$ cat src/rtl/tl_pkg.sv
// Shared TileLink-UL D-channel types: opcode encoding, field widths and the
// D beat struct used by response buffering logic.
package tl_pkg;

   localparam int TL_SOURCE_W = 5;
   localparam int TL_SIZE_W   = 4;
   localparam int TL_PARAM_W  = 2;
   localparam int TL_DATA_W   = 32;

   typedef enum logic [2:0] {
      AccessAck     = 3'd0,
      AccessAckData = 3'd1,
      HintAck       = 3'd2,
      Grant         = 3'd4,
      GrantData     = 3'd5,
      ReleaseAck    = 3'd6
   } tl_d_opcode_e;

   typedef struct packed {
      tl_d_opcode_e            opcode;
      logic [TL_PARAM_W-1:0]   param;
      logic [TL_SIZE_W-1:0]    size;
      logic [TL_SOURCE_W-1:0]  source;
      logic                    denied;
      logic                    corrupt;
      logic [TL_DATA_W-1:0]    data;
   } tl_d_beat_t;

   // A single-entry buffer still needs a 1-bit pointer to keep ports legal.
   function automatic int tl_ptr_w(input int depth);
      return (depth > 1) ? $clog2(depth) : 1;
   endfunction

endpackage

$ cat src/rtl/tl_d_resp_queue_mem.sv
// DEPTH-entry register array for D beats: one synchronous write port and one
// asynchronous read port. Contents clear to zero on reset.
module tl_d_resp_queue_mem
   import tl_pkg::*;
#(
   parameter int  DEPTH   = 2,
   parameter type entry_t = tl_d_beat_t,
   parameter int  PTR_W   = tl_ptr_w(DEPTH)
) (
   input  logic             clock,
   input  logic             reset,
   input  logic             we,
   input  logic [PTR_W-1:0] waddr,
   input  entry_t           wdata,
   input  logic [PTR_W-1:0] raddr,
   output entry_t           rdata
);

   entry_t mem [DEPTH];

   always_ff @(posedge clock) begin
      if (reset) begin
         for (int i = 0; i < DEPTH; i++) mem[i] <= '0;
      end else if (we) begin
         for (int i = 0; i < DEPTH; i++)
            if (waddr == PTR_W'(i)) mem[i] <= wdata;
      end
   end

   // Explicit decode keeps the read legal for any DEPTH, power of two or not.
   always_comb begin
      rdata = mem[0];
      for (int i = 1; i < DEPTH; i++)
         if (raddr == PTR_W'(i)) rdata = mem[i];
   end

endmodule

$ cat src/rtl/tl_d_resp_queue.sv
// TileLink-UL D-channel response FIFO feeding the bundleIn_0_d_q monitor group.
// Optional same-cycle flow-through when empty: define TL_D_RESP_QUEUE_FLOW_EN.
module tl_d_resp_queue
   import tl_pkg::*;
#(
   parameter int DEPTH  = 2,
   parameter int DATA_W = 32
) (
   input  logic                       clock,
   input  logic                       reset,
   input  logic                       io_enq_valid,
   output logic                       io_enq_ready,
   input  logic [2:0]                 io_enq_opcode,
   input  logic [TL_PARAM_W-1:0]      io_enq_param,
   input  logic [TL_SIZE_W-1:0]       io_enq_size,
   input  logic [TL_SOURCE_W-1:0]     io_enq_source,
   input  logic                       io_enq_denied,
   input  logic                       io_enq_corrupt,
   input  logic [DATA_W-1:0]          io_enq_data,
   output logic                       io_deq_valid,
   input  logic                       io_deq_ready,
   output logic [2:0]                 io_deq_opcode,
   output logic [TL_PARAM_W-1:0]      io_deq_param,
   output logic [TL_SIZE_W-1:0]       io_deq_size,
   output logic [TL_SOURCE_W-1:0]     io_deq_source,
   output logic                       io_deq_denied,
   output logic                       io_deq_corrupt,
   output logic [DATA_W-1:0]          io_deq_data,
   output logic [$clog2(DEPTH+1)-1:0] io_count
);

   localparam int PTR_W = tl_ptr_w(DEPTH);
   localparam int CNT_W = $clog2(DEPTH+1);

   // Same field order as tl_d_beat_t, with the data width following DATA_W.
   typedef struct packed {
      tl_d_opcode_e            opcode;
      logic [TL_PARAM_W-1:0]   param;
      logic [TL_SIZE_W-1:0]    size;
      logic [TL_SOURCE_W-1:0]  source;
      logic                    denied;
      logic                    corrupt;
      logic [DATA_W-1:0]       data;
   } beat_t;

   logic [PTR_W-1:0] wptr, rptr;
   logic [CNT_W-1:0] count;
   logic             empty, full;
   logic             enq_fire, deq_fire, bypass, wr_en, rd_adv;
   beat_t            enq_beat, rd_beat, deq_beat;

   function automatic logic [PTR_W-1:0] ptr_inc(input logic [PTR_W-1:0] p);
      return (p == PTR_W'(DEPTH-1)) ? '0 : p + PTR_W'(1);
   endfunction

   assign enq_beat = {io_enq_opcode, io_enq_param, io_enq_size, io_enq_source,
                      io_enq_denied, io_enq_corrupt, io_enq_data};

   assign empty = (count == '0);
   assign full  = (count == CNT_W'(DEPTH));

   // Ready comes from registered occupancy only; a full queue refuses even
   // when the head leaves this cycle.
   assign io_enq_ready = !reset && !full;

`ifdef TL_D_RESP_QUEUE_FLOW_EN
   assign io_deq_valid = !reset && (!empty || io_enq_valid);
   assign deq_beat     = empty ? enq_beat : rd_beat;
   assign bypass       = !reset && empty && io_enq_valid && io_deq_ready;
`else
   assign io_deq_valid = !reset && !empty;
   assign deq_beat     = rd_beat;
   assign bypass       = 1'b0;
`endif

   assign enq_fire = io_enq_valid && io_enq_ready;
   assign deq_fire = io_deq_valid && io_deq_ready;
   assign wr_en    = enq_fire && !bypass;
   assign rd_adv   = deq_fire && !bypass;

   always_ff @(posedge clock) begin
      if (reset) begin
         wptr  <= '0;
         rptr  <= '0;
         count <= '0;
      end else begin
         if (wr_en)  wptr <= ptr_inc(wptr);
         if (rd_adv) rptr <= ptr_inc(rptr);
         if (wr_en && !rd_adv)      count <= count + CNT_W'(1);
         else if (!wr_en && rd_adv) count <= count - CNT_W'(1);
      end
   end

   tl_d_resp_queue_mem #(
      .DEPTH   (DEPTH),
      .entry_t (beat_t),
      .PTR_W   (PTR_W)
   ) u_mem (
      .clock (clock),
      .reset (reset),
      .we    (wr_en),
      .waddr (wptr),
      .wdata (enq_beat),
      .raddr (rptr),
      .rdata (rd_beat)
   );

   assign {io_deq_opcode, io_deq_param, io_deq_size, io_deq_source,
           io_deq_denied, io_deq_corrupt, io_deq_data} = deq_beat;
   assign io_count = count;

endmodule

$ cat config.mk
export PLATFORM = asap7
export DESIGN_NAME = tl_d_resp_queue
export DESIGN_NICKNAME = d
export VERILOG_FILES = /design/src/rtl/tl_pkg.sv /design/src/rtl/tl_d_resp_queue_mem.sv /design/src/rtl/tl_d_resp_queue.sv
export SDC_FILE = /design/constraint.sdc
export NUM_CORES = 1
export LEC_CHECK = 0
export BUFFER_PORTS_ARGS = -buffer_cell BUFx2_ASAP7_75t_R
export CORE_AREA = 0.5 0.5 11.1 12.3
export CORNER = WC
export CTS_CLUSTER_SIZE = 12
export DETAILED_ROUTE_END_ITERATION = 10
export DIE_AREA = 0 0 11.6 12.8
export PLACE_DENSITY = 0.86
export SYNTH_ARGS = -nofsm -noshare
export SYNTH_HDL_FRONTEND = slang
export SYNTH_SLANG_ARGS = --single-unit
$ cat constraint.sdc
# times in ps, capacitances in fF
create_clock -name clock -period 650 [get_ports clock]
set_clock_uncertainty 20 [all_clocks]
set_input_delay 0 -clock clock [delete_from_list [all_inputs] [get_ports clock]]
set_output_delay 0 -clock clock [all_outputs]
set_load 1 [all_outputs]
Word level (Yosys, flattened, before mapping)
Memories as Yosys holds them, arrays and structs flattened.
Cells that the tools add are included.
{ "totals": {"ff_bits": 4, "ramBits": 96, "input_bits": 52, "out_inout_bits": 52, "word_cells": 41, "n_memories": 1} }
{ "op_classes": {"addsub": 4, "eq_ne": 1, "n_mux": 17, "bitwise": 2, "n_reduce_logical": 13} }
{ "mem_list": {"columns": ["name", "depth", "word_bits", "read_ports", "rd_ports_with_merged_regs", "write_ports", "line_no", "text"], "rows": [
  ["u_mem.mem", 2, 48, 2, 0, 2, "tl_d_resp_queue_mem.sv:19", "entry_t mem [DEPTH];"]
]} }
{ "op_table": {"columns": ["cell", "count"], "rows": [
  ["48-bit two-way mux", 3],
  ["1-bit two-way mux", 12],
  ["1-bit logical AND", 6],
  ["1-bit logical NOT", 5],
  ["2-bit two-way mux", 2],
  ["1-bit adder (second input constant)", 2],
  ["2-bit by 1-bit adder with 2-bit output (second input constant)", 1],
  ["2-bit equality test (second input constant)", 1],
  ["2-bit logical NOT", 1],
  ["1-bit bitwise OR", 2],
  ["2-bit nonzero test", 1],
  ["2-bit by 1-bit subtractor with 2-bit output (second input constant)", 1]
]} }

Logic depth before layout (Yosys ltp)
Gate-level depths: netlist of the first run.
{ "logic_depth": {"word_depth": 8, "mapped_depth": 8, "ltp_nobuf": 4} }

Cells and area by module
A second synthesis of the first run with hierarchy kept.
{ "unflattened": {"hier_cells": 620, "area_unflattened_um2": 75.233} }
{ "modules_own_cells": {"columns": ["mod", "instances", "cells_per_inst", "area_per_inst_um2", "seq_area_each_um2"], "rows": [
  ["tl_d_resp_queue_mem", 1, 589, 71.471, 27.994],
  ["tl_d_resp_queue", 1, 31, 3.762, 1.166]
]} }

Worst setup path after synthesis of the first run
Ideal clock, no wire load.
{ "synth_timing": {"path_kind": "reg2reg", "start": "register count[0], in the netlist io_count[0]", "end": "memory u_mem.mem[0][85] (netlist name)", "setup_time_ps": 28.8, "t_arrival_ps": 317.2, "required_ps": 601.2, "slack_ps": 284.0, "path_stages_with_launch": 7, "synth_period_minus_slack_ps": 366.0, "cell_sequence": "DFFHQNx1 > INVx3 > OA21x2 > NAND2x1 > BUFx2 > BUFx2 > AO21x1"} }
{ "synth_lines": {"columns": ["element", "line_no", "text"], "rows": [
  ["start: declaration", "tl_d_resp_queue.sv:47", "logic [CNT_W-1:0] count;"],
  ["start signal: assignment", "tl_d_resp_queue.sv:89", "if (wr_en && !rd_adv) count <= count + CNT_W'(1);"],
  ["start signal: assignment", "tl_d_resp_queue.sv:90", "else if (!wr_en && rd_adv) count <= count - CNT_W'(1);"],
  ["end: declaration", "tl_d_resp_queue_mem.sv:19", null]
]} }

==> metrics.txt, run 1 <==
# TYPE chip_impl_metric gauge
chip_impl_info{name="crit_path_top_delay_cell",value="BUFx2"} 1
chip_impl_metric{name="syn_nets",unit=""} 670
chip_impl_metric{name="leakagePower",unit="nW"} 1330
chip_impl_metric{name="period_minus_slack",unit="ps"} 543.4
chip_impl_metric{name="vias",unit=""} 6493
chip_impl_metric{name="final-hold-violation-count",unit=""} 0
chip_impl_metric{name="setup_viol",unit=""} 0
chip_impl_metric{name="pwr_density_cell",unit="mW/mm^2"} 3181
chip_impl_metric{name="antennaDiodeCount",unit=""} 0
chip_impl_info{name="crit-reg2reg-capture",value="u_mem.mem[0][65]$_DFFE_PP_"} 1
chip_impl_metric{name="critical_path.max_fanout",unit=""} 23
chip_impl_metric{name="detail-route-antenna-nets",unit=""} 0
chip_impl_metric{name="r2r_setup_slk",unit="ps"} 150
chip_impl_metric{name="initial_utilization",unit="%"} 59.99
chip_impl_metric{name="placeableCoreArea",unit="sq um"} 122.3
chip_impl_metric{name="final_std_cell_area_no_fill",unit="sq um"} 95.85
chip_impl_metric{name="port_buffer_cells",unit=""} 103
chip_impl_metric{name="hold_path_depth",unit=""} 5
chip_impl_metric{name="p_comb_share",unit="%"} 21.7
chip_impl_metric{name="placed_area",unit="sq um"} 79.15
chip_impl_info{name="netlist_top_cells_area",value="DFFHQNx1, AND3x1, NOR2x1, AO21x1, OA21x2"} 1
chip_impl_metric{name="cellInternalPower",unit="uW"} 221.5
chip_impl_info{name="path_cells",value="BUFx2 > BUFx2 > BUFx2 > BUFx5 > BUFx2 > INVx3 > OA211x2 > BUFx2 > AND3x1 > BUFx2 > AO21x1 > BUFx2"} 1
chip_impl_metric{name="cp_arrival",unit="ps"} 599
chip_impl_metric{name="first_global_vias",unit=""} 6026
chip_impl_metric{name="grt_remaining_overflow",unit=""} 0
chip_impl_metric{name="drive_gt1_share",unit="%"} 44.34
chip_impl_metric{name="yosys_warning_count",unit=""} 1
chip_impl_info{name="reg2reg_from",value="io_count[1]$_SDFFE_PP0P_"} 1
chip_impl_metric{name="worstMarginPinSlew",unit="ps"} 285.6
chip_impl_metric{name="design.final.nets",unit=""} 940
chip_impl_info{name="setup.worst_path.end_class",value="flip-flop"} 1
chip_impl_metric{name="portion_of_synthesized_cell_area_occupied_by_the_leading_cell_type",unit="%"} 39.76
chip_impl_metric{name="yosys_register_bits",unit=""} 100
chip_impl_metric{name="power_frac_seq",unit="%"} 50.7
chip_impl_metric{name="drt_drc_violations_left",unit=""} 0
chip_impl_info{name="timing.hold.worst.start",value="io_deq_ready"} 1
chip_impl_metric{name="total_switching_power",unit="uW"} 82.06
chip_impl_metric{name="gp_congestion",unit=""} 0.5391
chip_impl_metric{name="hold_slack",unit="ps"} 3.785
chip_impl_metric{name="syn_area_per_cell",unit="sq um"} 0.1187
chip_impl_metric{name="die_width",unit="microns"} 11.60
chip_impl_metric{name="grt_usage",unit="%"} 13.05
chip_impl_metric{name="synth-seq-area-share",unit="%"} 39.76
chip_impl_metric{name="clock_latency",unit="ps"} 95
chip_impl_metric{name="die_area",unit="sq um"} 148.5
chip_impl_metric{name="clk_transition_reported_paths",unit="ps"} 44
chip_impl_info{name="unrepaired_setup_endpoints_after_global_routing",value="no"} 1
chip_impl_info{name="tritoncts",value="done"} 1
chip_impl_metric{name="drv_cap",unit=""} 0
chip_impl_metric{name="setup-tns-final",unit="ps"} 0
chip_impl_metric{name="pre_cts_slack",unit="ps"} 209.0
chip_impl_metric{name="timing.final.ws_setup",unit="ps"} 106.6
chip_impl_metric{name="place_hpwl",unit="microns"} 863.1
chip_impl_metric{name="routed_wl",unit="microns"} 1709
chip_impl_metric{name="clock_sink_count",unit=""} 100
chip_impl_metric{name="slowest_cell_delay_on_critical_path",unit="ps"} 102
chip_impl_metric{name="ir_drop",unit="mV"} 2.122
chip_impl_metric{name="pin_count_of_the_biggest_net_entering_global_routing",unit=""} 63
chip_impl_metric{name="worstPathRequired",unit="ps"} 705
chip_impl_metric{name="fmax",unit="MHz"} 1840
chip_impl_info{name="min_delay_worst_endpoint",value="rptr$_SDFFE_PP0P_"} 1
chip_impl_metric{name="post_synth_num_cell_types",unit=""} 18
chip_impl_info{name="run_status",value="complete, no violations"} 1
chip_impl_metric{name="dieHeight",unit="microns"} 12.80
chip_impl_info{name="clk_root_buffer_cell",value="BUFx4"} 1
chip_impl_metric{name="switching_share",unit="%"} 26.91
chip_impl_info{name="timing.critical_path.from_type",value="primary input"} 1
chip_impl_metric{name="layout_worst_path_cycle_share",unit="%"} 83.60
chip_impl_metric{name="htreeDepth",unit=""} 3
chip_impl_metric{name="io_pins",unit=""} 104
chip_impl_metric{name="drt_iter0_markers",unit=""} 129
chip_impl_metric{name="placementRows",unit=""} 43
chip_impl_info{name="timing.hold.worst.class",value="in2reg"} 1
chip_impl_metric{name="p_clk_share",unit="%"} 27.6
chip_impl_metric{name="viasPerCell",unit=""} 6.632
chip_impl_metric{name="slew_viol_final",unit=""} 0
chip_impl_info{name="timing_worst_setup_path_type",value="in2reg"} 1
chip_impl_metric{name="maxSlewHeadroom",unit="%"} 10.73
chip_impl_info{name="synth.largest_area_cell",value="DFFHQNx1"} 1
chip_impl_metric{name="fin_total_pwr",unit="uW"} 304.9
chip_impl_metric{name="max-clock-path-buffers",unit=""} 2
chip_impl_metric{name="layout-area-overhead-vs-synth",unit="%"} 30.70
chip_impl_metric{name="netlist_area",unit="sq um"} 73.34
chip_impl_info{name="cpMostUsedCell",value="BUFx2"} 1
chip_impl_metric{name="tritoncts.num_buffers",unit=""} 9
chip_impl_metric{name="post_drt_wl_per_cell",unit="microns"} 1.746
chip_impl_metric{name="worst_reg_to_reg_cells",unit=""} 5
chip_impl_metric{name="first_pass_iters",unit=""} 4
chip_impl_metric{name="postSynthCellCount",unit=""} 618
chip_impl_metric{name="grt_pass1_wl",unit="microns"} 2563
synthesized netlist by cell type (all sizes together):
library cell	n
OR3	2
OA211	6
AO21	96
OA21	53
AOI21	1
AND4	1
DFFHQN	100
AND3	98
NOR2	97
BUF	57
AND2	1
INV	54
NAND2	52
worst max path at each step:
stage | from | to | slack (ps) | cells after the start
3_3_place_gp | io_count[1]$_SDFFE_PP0P_ | u_mem.mem[0][19]$_DFFE_PP_ | 213 | 3
6_report | reset | u_mem.mem[0][69]$_DFFE_PP_ | 107 | 12
5_1_grt | reset | u_mem.mem[0][69]$_DFFE_PP_ | 97 | 12
2_1_floorplan | io_count[0]$_SDFFE_PP0P_ | u_mem.mem[0][85]$_DFFE_PP_ | 284 | 6
4_1_cts | reset | u_mem.mem[0][69]$_DFFE_PP_ | 119 | 12
3_5_place_dp | io_count[1]$_SDFFE_PP0P_ | u_mem.mem[0][95]$_DFFE_PP_ | 209 | 4
routing by layer:
layer / vias up / wire length, microns / track usage (%)
M1: 2550 / - / -
M4: 83 / 173 / 3.257
M7: - / 0 / 0
M5: 2 / 59 / 4.454
M3: 474 / 921 / 29.11
M6: 0 / 0 / 0
M2: 3384 / 554 / 26.35
power by group through the flow:
stage | Combinational (mW) | Sequential, mW | Clock (mW)
3_3_place_gp | 0.0511 | 0.161 | 0
4_1_cts | 0.0617 | 0.154 | 0.0838
3_5_place_dp | 0.0515 | 0.161 | 0
6_report | 0.0663 | 0.155 | 0.0841
5_1_grt | 0.0688 | 0.155 | 0.0880
2_1_floorplan | 0.0404 | 0.159 | 0
final cells by class:
class | count | area (sq um)
repair buffers | 316 | 23.30
fillers | 537 | 26.40
clock inverters | 2 | 0.1458
multi-input cells | 407 | 36.60
well taps | 86 | 2.508
clock buffers | 14 | 1.677
inverters | 54 | 2.435
flip-flops and latches | 100 | 29.19
cell families after synthesis:
group	count (synthesis)	synth area share [%]
simple gates	251	29.96
flops	100	39.76
buf+inv	111	10.34
compound gates	156	19.94
metrics by stage:
| step | cells | util, % |
|---|---|---|
| after floorplan | 618 | - |
| after global placement | 759 | 64.75 |
| after detailed placement | 759 | 64.75 |
| after CTS | 932 | 75.60 |
| after global routing | 979 | 78.40 |
| final | 979 | 78.40 |
critical path: cells and delay by family:
kind	cells	cell delay, ps
simple gates	1	55
compound gates	2	111
buf+inv	9	421
cells in the final DEF, fill, tap and decap left out:
cell type  instances
BUFx2            310
DFFHQNx1          99
AND3x1            98
NOR2x1            97
AO21x1            96
OA21x2            53
NAND2x1           52
INVx1             51
BUFx4              9
OA211x2            6
INVx3              4
BUFx5              4
BUFx4f             3
OR3x1              2
BUFx10             2
INVx2              1
AND4x1             1
AND2x2             1
AOI21x1            1
BUFx3              1
BUFx6f             1
DFFHQNx3           1
sequential cells by signal (all words and copies together) (netlist names):
register and flops:
wptr 1, rptr 1, io_count 2, u_mem.mem 96
what timing repair did:
| action | CTS | global route |
|---|---|---|
| hold buffers | 157 | 47 |
| gates resized for setup | 0 | 0 |
| endpoints found under the hold margin | 99 | 29 |
| setup buffers | 0 | 0 |
Note: power is estimated with default switching activity, not from simulation.
==> inputs of run 2 (changes only) <==
--- a/config.mk
+++ b/config.mk
@@ -6,12 +6,12 @@
 export NUM_CORES = 1
 export LEC_CHECK = 0
 export BUFFER_PORTS_ARGS = -buffer_cell BUFx2_ASAP7_75t_R
-export CORE_AREA = 0.5 0.5 11.1 12.3
+export CORE_AREA = 0.5 0.5 11.5 12.7
 export CORNER = WC
 export CTS_CLUSTER_SIZE = 12
 export DETAILED_ROUTE_END_ITERATION = 10
-export DIE_AREA = 0 0 11.6 12.8
-export PLACE_DENSITY = 0.86
+export DIE_AREA = 0 0 12 13.2
+export PLACE_DENSITY = 0.81
 export SYNTH_ARGS = -nofsm -noshare
 export SYNTH_HDL_FRONTEND = slang
 export SYNTH_SLANG_ARGS = --single-unit
==> constraint.sdc (replaced) <==
# times in ps, capacitances in fF
create_clock -name clock -period 570 [get_ports clock]
set_clock_uncertainty 20 [all_clocks]
set_input_delay 0 -clock clock [delete_from_list [all_inputs] [get_ports clock]]
set_output_delay 0 -clock clock [all_outputs]
set_load 1 [all_outputs]
==> run 2 against run 1 <==
Critical path type unchanged. Via count is 1.6% lower. Clock power is 10% higher. Final area is 0.67% higher. Sequential share of layout area is 0.20 points lower. Combinational power is 14% higher. Critical path depth stayed put. Critical endpoint is now u_mem.mem[0][64]$_DFFE_PP_. Utilization is 5.6 points lower. Sequential power is 14% higher.
==> metrics.txt, run 2 (same netlist as run 1, synthesis figures left out) <==
# TYPE chip_impl_metric gauge
chip_impl_info{name="min_delay_worst_endpoint",value="rptr$_SDFFE_PP0P_"} 1
chip_impl_metric{name="layout-area-overhead-vs-synth",unit="%"} 31.57
chip_impl_metric{name="die_area",unit="sq um"} 158.4
chip_impl_info{name="crit_path_top_delay_cell",value="OA211x2"} 1
chip_impl_info{name="timing.hold.worst.start",value="io_deq_ready"} 1
chip_impl_info{name="critical-path-top-delay-family",value="buffers and inverters"} 1
chip_impl_metric{name="drive_gt1_share",unit="%"} 44.78
chip_impl_metric{name="antennaDiodeCount",unit=""} 0
chip_impl_metric{name="clock_latency",unit="ps"} 94
chip_impl_metric{name="m2Wirelength",unit="microns"} 583
chip_impl_metric{name="vias",unit=""} 6388
chip_impl_metric{name="cts_setup_buffers",unit=""} 0
chip_impl_metric{name="period_minus_slack",unit="ps"} 554.3
chip_impl_metric{name="tritoncts.num_buffers",unit=""} 9
chip_impl_info{name="crit-reg2reg-capture",value="u_mem.mem[0][64]$_DFFE_PP_"} 1
chip_impl_info{name="clk_root_buffer_cell",value="BUFx4"} 1
chip_impl_metric{name="post_drt_wl_per_cell",unit="microns"} 1.667
chip_impl_metric{name="dieHeight",unit="microns"} 13.20
chip_impl_metric{name="final-hold-violation-count",unit=""} 0
chip_impl_info{name="regMostFlops",value="u_mem.mem"} 1
chip_impl_metric{name="crit_path_buffers_inverters",unit=""} 9
chip_impl_metric{name="gp_congestion",unit=""} 0.5194
chip_impl_metric{name="setup_viol",unit=""} 0
chip_impl_metric{name="clk_transition_reported_paths",unit="ps"} 39
chip_impl_metric{name="detail-route-antenna-nets",unit=""} 0
chip_impl_metric{name="route.m4.wl",unit="microns"} 162
chip_impl_metric{name="layout_worst_path_cycle_share",unit="%"} 97.24
chip_impl_metric{name="placeableCoreArea",unit="sq um"} 132.5
chip_impl_metric{name="viasPerCell",unit=""} 6.453
chip_impl_metric{name="pin_count_of_the_biggest_net_entering_global_routing",unit=""} 41
chip_impl_metric{name="r2r_setup_slk",unit="ps"} 68
chip_impl_metric{name="grt_remaining_overflow",unit=""} 0
chip_impl_metric{name="grt_usage",unit="%"} 12.19
chip_impl_metric{name="worstPathRequired",unit="ps"} 623
chip_impl_metric{name="fmax",unit="MHz"} 1804
chip_impl_info{name="path_cells",value="BUFx2 > BUFx2 > BUFx2 > BUFx5 > BUFx2 > INVx3 > OA211x2 > BUFx6f > AND3x1 > BUFx2 > AO21x1 > BUFx2"} 1
chip_impl_metric{name="first_global_vias",unit=""} 5954
chip_impl_metric{name="drt_drc_violations_left",unit=""} 0
chip_impl_metric{name="hold_path_depth",unit=""} 5
chip_impl_info{name="reg2reg_from",value="io_count[1]$_SDFFE_PP0P_"} 1
chip_impl_metric{name="pwr_density_cell",unit="mW/mm^2"} 3572
chip_impl_metric{name="placementRows",unit=""} 45
chip_impl_metric{name="slew_viol_final",unit=""} 0
chip_impl_info{name="timing.hold.worst.class",value="in2reg"} 1
chip_impl_info{name="setup.worst_path.end_class",value="flip-flop"} 1
chip_impl_info{name="highest_count_cells_in_the_layout_ignoring_fill_and_taps",value="BUFx2, DFFHQNx1, AND3x1, NOR2x1, AO21x1"} 1
chip_impl_info{name="cpMostUsedCell",value="BUFx2"} 1
chip_impl_metric{name="worst_reg_to_reg_cells",unit=""} 6
chip_impl_metric{name="leakagePower",unit="nW"} 1343
chip_impl_metric{name="grt_pass1_wl",unit="microns"} 2599
chip_impl_metric{name="place_hpwl",unit="microns"} 895.4
chip_impl_metric{name="drt_iter0_markers",unit=""} 133
chip_impl_metric{name="share_of_the_core_filled_with_cells_in_the_final_layout",unit="%"} 72.81
chip_impl_metric{name="max-clock-path-buffers",unit=""} 2
chip_impl_info{name="unrepaired_setup_endpoints_after_global_routing",value="no"} 1
chip_impl_metric{name="maxSlewHeadroom",unit="%"} 22.21
chip_impl_metric{name="htreeDepth",unit=""} 3
chip_impl_metric{name="cp_arrival",unit="ps"} 607
chip_impl_metric{name="hold_slack",unit="ps"} 9.485
chip_impl_info{name="timing.critical_path.from_type",value="primary input"} 1
chip_impl_metric{name="drv_cap",unit=""} 0
chip_impl_metric{name="ir_drop",unit="mV"} 2.293
chip_impl_metric{name="die_width",unit="microns"} 12
chip_impl_metric{name="worstMarginPinSlew",unit="ps"} 248.9
chip_impl_info{name="run_status",value="complete, no violations"} 1
chip_impl_metric{name="initial_utilization",unit="%"} 55.34
chip_impl_metric{name="placed_area",unit="sq um"} 79.81
chip_impl_metric{name="io_pins",unit=""} 104
chip_impl_metric{name="first_pass_iters",unit=""} 4
chip_impl_info{name="layout.cells.most_common",value="BUFx2"} 1
chip_impl_info{name="tritoncts",value="done"} 1
chip_impl_metric{name="setup-tns-final",unit="ps"} 0
chip_impl_metric{name="design.final.nets",unit=""} 947
chip_impl_metric{name="routed_wl",unit="microns"} 1650
chip_impl_metric{name="port_buffer_cells",unit=""} 103
chip_impl_metric{name="m3_length",unit="microns"} 852
chip_impl_metric{name="clock_sink_count",unit=""} 100
chip_impl_info{name="timing_worst_setup_path_type",value="in2reg"} 1
chip_impl_metric{name="final_std_cell_area_no_fill",unit="sq um"} 96.49
chip_impl_metric{name="critical_path.max_fanout",unit=""} 40
chip_impl_metric{name="largest_register_ffs",unit=""} 96
chip_impl_metric{name="slowest_cell_delay_on_critical_path",unit="ps"} 112
## run 2: timing repair
item,4_1_cts,5_1_grt
endpoints found under the hold margin,99,29
resized for setup,0,0
hold buffers,158,47
## run 2: through the flow
stage	setup slack, ps	instances	power, mW
after floorplan	204.0	618	0.2277
after global placement	142.4	769	0.2418
after detailed placement	132.7	769	0.2424
after CTS	71.69	943	0.3401
after global routing	6.485	990	0.3531
final	15.73	990	0.3446
## run 2: area by class of cell
cell class | instances | area [sq um]
multi-input combinational | 407 | 36.60
fill | 569 | 36.04
sequential | 100 | 29.19
timing repair buffer | 323 | 23.91
tap | 90 | 2.624
inverter | 54 | 2.435
clock buffer | 16 | 1.735
## run 2: how the worst max path moves through the flow
stage / start / to / depth (start not counted)
after floorplan: io_count[0]$_SDFFE_PP0P_ / u_mem.mem[0][85]$_DFFE_PP_ / 6
after global placement: io_count[1]$_SDFFE_PP0P_ / u_mem.mem[0][61]$_DFFE_PP_ / 4
after detailed placement: io_count[1]$_SDFFE_PP0P_ / u_mem.mem[0][55]$_DFFE_PP_ / 4
after CTS: rptr$_SDFFE_PP0P_ / io_deq_size[3] / 4
after global routing: reset / u_mem.mem[0][12]$_DFFE_PP_ / 12
final: reset / u_mem.mem[0][64]$_DFFE_PP_ / 12
## run 2: metal layers
metal	part of all wire (%)	vias to the layer above	global-route usage, %
M6	0	0	0
M3	52	417	25.35
M2	35	3331	27.55
M7	0	-	0
M5	3.1	0	3.751
M1	-	2564	-
M4	9.8	76	2.432
## run 2: report_power, final
part,leakage (nW),internal (mW),switching (mW)
sequential,259,0.171,0.00546
combinational,1050,0.0403,0.0344
clock,29.0,0.0416,0.0510
## run 2: worst reg2reg max path: stages, from the launching register on
cell	delay, ps
DFFHQNx1	125
OA211x2	124
BUFx6f	78
AND3x1	59
BUFx2	27
AO21x1	22
BUFx2	28
==> inputs of run 3 (changes only) <==
--- a/config.mk
+++ b/config.mk
@@ -6,12 +6,12 @@
 export NUM_CORES = 1
 export LEC_CHECK = 0
 export BUFFER_PORTS_ARGS = -buffer_cell BUFx2_ASAP7_75t_R
-export CORE_AREA = 0.5 0.5 11.5 12.7
+export CORE_AREA = 0.5 0.5 12.1 13.4
 export CORNER = WC
 export CTS_CLUSTER_SIZE = 12
 export DETAILED_ROUTE_END_ITERATION = 10
-export DIE_AREA = 0 0 12 13.2
-export PLACE_DENSITY = 0.81
+export DIE_AREA = 0 0 12.6 13.9
+export PLACE_DENSITY = 0.77
 export SYNTH_ARGS = -nofsm -noshare
 export SYNTH_HDL_FRONTEND = slang
 export SYNTH_SLANG_ARGS = --single-unit
==> constraint.sdc (replaced) <==
# times in ps, capacitances in fF
create_clock -name clock -period 465 [get_ports clock]
set_clock_uncertainty 20 [all_clocks]
set_input_delay 0 -clock clock [delete_from_list [all_inputs] [get_ports clock]]
set_output_delay 0 -clock clock [all_outputs]
set_load 1 [all_outputs]
==> run 3 against run 2 <==
Combinational power up 23%. Utilization shrank 6.9 points. Register-to-register slack worse by 43 ps. First-iteration DRC count decreased by 32%. Via count decreased by 1.2%. Hold slack got worse by 2.5 ps. Final cell count increased by 0.10%. Non-clock buffer count down 3. Critical path type is now reg2out. Largest cell class unchanged. Largest power group unchanged.
==> metrics.txt, run 3 (same netlist as run 1, synthesis figures left out) <==
# TYPE chip_impl_metric gauge
chip_impl_info{name="run_status",value="complete, no violations"} 1
chip_impl_metric{name="drt_drc_violations_left",unit=""} 0
chip_impl_info{name="timing.critical_path.from_type",value="flip-flop"} 1
chip_impl_metric{name="total_switching_power",unit="uW"} 110.8
chip_impl_metric{name="grt_remaining_overflow",unit=""} 0
chip_impl_metric{name="layout_worst_path_cycle_share",unit="%"} 95.35
chip_impl_metric{name="power_frac_seq",unit="%"} 50.9
chip_impl_metric{name="period_minus_slack",unit="ps"} 443.4
chip_impl_metric{name="die_width",unit="microns"} 12.60
chip_impl_metric{name="first_global_vias",unit=""} 5960
chip_impl_metric{name="cellInternalPower",unit="uW"} 311.5
chip_impl_metric{name="htreeDepth",unit=""} 3
chip_impl_metric{name="max-clock-path-buffers",unit=""} 2
chip_impl_metric{name="worstMarginPinSlew",unit="ps"} 244.8
chip_impl_metric{name="post_drt_wl_per_cell",unit="microns"} 1.590
chip_impl_metric{name="maxSlewHeadroom",unit="%"} 23.49
chip_impl_info{name="timing.hold.worst.class",value="in2reg"} 1
chip_impl_metric{name="placed_area",unit="sq um"} 80.15
chip_impl_metric{name="largest_register_ffs",unit=""} 96
chip_impl_metric{name="final_std_cell_area_no_fill",unit="sq um"} 96.69
chip_impl_metric{name="clk_transition_reported_paths",unit="ps"} 44
chip_impl_metric{name="pwr_density_cell",unit="mW/mm^2"} 4381
chip_impl_metric{name="multiInputGateArea",unit="sq um"} 36.60
chip_impl_info{name="clk_root_buffer_cell",value="BUFx4"} 1
chip_impl_metric{name="dieHeight",unit="microns"} 13.90
chip_impl_metric{name="hold_slack",unit="ps"} 7.006
chip_impl_metric{name="pin_count_of_the_biggest_net_entering_global_routing",unit=""} 65
chip_impl_metric{name="share_of_the_core_filled_with_cells_in_the_final_layout",unit="%"} 65.94
chip_impl_metric{name="port_buffer_cells",unit=""} 103
chip_impl_metric{name="finalNonFillerCells",unit=""} 991
chip_impl_info{name="highest_count_cells_in_the_layout_ignoring_fill_and_taps",value="BUFx2, DFFHQNx1, AND3x1, NOR2x1, AO21x1"} 1
chip_impl_metric{name="initial_utilization",unit="%"} 50.01
chip_impl_info{name="tritoncts",value="done"} 1
chip_impl_metric{name="antennaDiodeCount",unit=""} 0
chip_impl_info{name="crit-reg2reg-capture",value="u_mem.mem[0][58]$_DFFE_PP_"} 1
chip_impl_metric{name="drt_iter0_markers",unit=""} 91
chip_impl_metric{name="critical_path.max_fanout",unit=""} 34
chip_impl_metric{name="placementRows",unit=""} 47
chip_impl_metric{name="setup_viol",unit=""} 0
chip_impl_metric{name="r2r_setup_slk",unit="ps"} 25
chip_impl_metric{name="detail-route-antenna-nets",unit=""} 0
chip_impl_metric{name="nFillCells",unit=""} 749
chip_impl_metric{name="setup-tns-final",unit="ps"} 0
chip_impl_metric{name="placeableCoreArea",unit="sq um"} 146.6
chip_impl_metric{name="tritoncts.num_buffers",unit=""} 9
chip_impl_metric{name="layout-area-overhead-vs-synth",unit="%"} 31.85
chip_impl_metric{name="p_comb_share",unit="%"} 22.0
chip_impl_info{name="regMostFlops",value="u_mem.mem"} 1
chip_impl_metric{name="clock_latency",unit="ps"} 95
chip_impl_info{name="timing_worst_setup_path_type",value="reg2out"} 1
chip_impl_metric{name="grt_pass1_wl",unit="microns"} 2515
chip_impl_info{name="crit_path_end",value="io_deq_data[15]"} 1
chip_impl_metric{name="worstPathRequired",unit="ps"} 445
chip_impl_metric{name="total_placed_cells_including_tap_cells",unit=""} 773
chip_impl_info{name="worst_setup_path_startpoint",value="rptr$_SDFFE_PP0P_"} 1
chip_impl_metric{name="ir_drop",unit="mV"} 1.425
chip_impl_metric{name="grt_usage",unit="%"} 10.90
chip_impl_metric{name="worst_reg_to_reg_cells",unit=""} 7
chip_impl_metric{name="design.final.nets",unit=""} 944
chip_impl_metric{name="switching_share",unit="%"} 26.16
chip_impl_metric{name="cp_arrival",unit="ps"} 423
chip_impl_metric{name="slew_viol_final",unit=""} 0
chip_impl_metric{name="io_pins",unit=""} 104
chip_impl_metric{name="gp_congestion",unit=""} 0.5230
chip_impl_info{name="unrepaired_setup_endpoints_after_global_routing",value="no"} 1
chip_impl_metric{name="routed_wl",unit="microns"} 1576
chip_impl_metric{name="vias",unit=""} 6309
chip_impl_metric{name="clock_sink_count",unit=""} 100
chip_impl_metric{name="viasPerCell",unit=""} 6.366
chip_impl_metric{name="first_pass_iters",unit=""} 4
chip_impl_metric{name="drive_gt1_share",unit="%"} 44.59
chip_impl_metric{name="leakagePower",unit="nW"} 1344
chip_impl_metric{name="drv_cap",unit=""} 0
chip_impl_metric{name="die_area",unit="sq um"} 175.1
chip_impl_metric{name="fmax",unit="MHz"} 2255
chip_impl_metric{name="final-hold-violation-count",unit=""} 0
chip_impl_metric{name="place_hpwl",unit="microns"} 895.6
chip_impl_info{name="setup.worst_path.end_class",value="output pin"} 1
chip_impl_metric{name="regArea",unit="sq um"} 29.19
chip_impl_metric{name="p_clk_share",unit="%"} 27.1
chip_impl_info{name="layout.cells.most_common",value="BUFx2"} 1
chip_impl_info{name="reg2reg_from",value="io_count[0]$_SDFFE_PP0P_"} 1
[run 3: cell count changes in the layout (fill, tap and decap cells not counted)]
| cell | delta |
|---|---|
| BUFx2 | -8 |
| BUFx4f | +2 |
| BUFx6f | +3 |
[run 3: final cells by class]
type	count	share of cell area (%)
multi-input cells	407	37.85
flip-flops and latches	100	30.19
repair buffers	320	24.77
well taps	94	2.835
inverters	54	2.518
clock buffers	16	1.840
[run 3: critical path: stages, from the launching register on]
cell	delay, ps
DFFHQNx3	158
BUFx6f	70
NAND2x1	31
OA21x2	36
BUFx2	28
[run 3: routing by layer]
layer	vias to the layer above	global-route usage, %	wire (microns)
M7	-	0	0
M6	0	0	0
M5	0	3.465	44
M4	69	3.358	161
M3	408	23.04	805
M2	3274	23.03	563
M1	2558	-	-
[run 3: metrics by stage]
stage               setup slack, ps  total power, mW
finish                        21.62           0.4236
global placement              86.44           0.2972
global route                  1.755           0.4354
floorplan                     98.97           0.2789
detailed placement            80.08           0.2978
CTS                           1.614           0.4199
[run 3: repair_timing]
action,4_1_cts,5_1_grt
hold buffers,160,41
hold endpoints to repair,100,27
resized for setup,0,0
endpoints found under the setup margin,0,25
setup buffers,0,1
[run 3: how the worst min path moves through the flow]
stage	end	from	cells past startpoint	slack, ps
2_1_floorplan	rptr$_SDFFE_PP0P_	io_deq_ready	2	7
3_3_place_gp	u_mem.mem[0][83]$_DFFE_PP_	io_enq_source[1]	3	37
3_5_place_dp	u_mem.mem[0][44]$_DFFE_PP_	io_enq_param[1]	3	37
4_1_cts	u_mem.mem[0][80]$_DFFE_PP_	io_enq_corrupt	3	-70
5_1_grt	u_mem.mem[0][95]$_DFFE_PP_	io_enq_opcode[2]	6	1
6_report	u_mem.mem[0][95]$_DFFE_PP_	io_enq_opcode[2]	6	7
[run 3: power by group through the flow]
stage	combinational, mW	clock, mW	sequential, mW
final	0.0934	0.115	0.215
after global routing	0.0978	0.122	0.216
after CTS	0.0884	0.116	0.216
after detailed placement	0.0735	0	0.224
after global placement	0.0731	0	0.224
after floorplan	0.0562	0	0.223
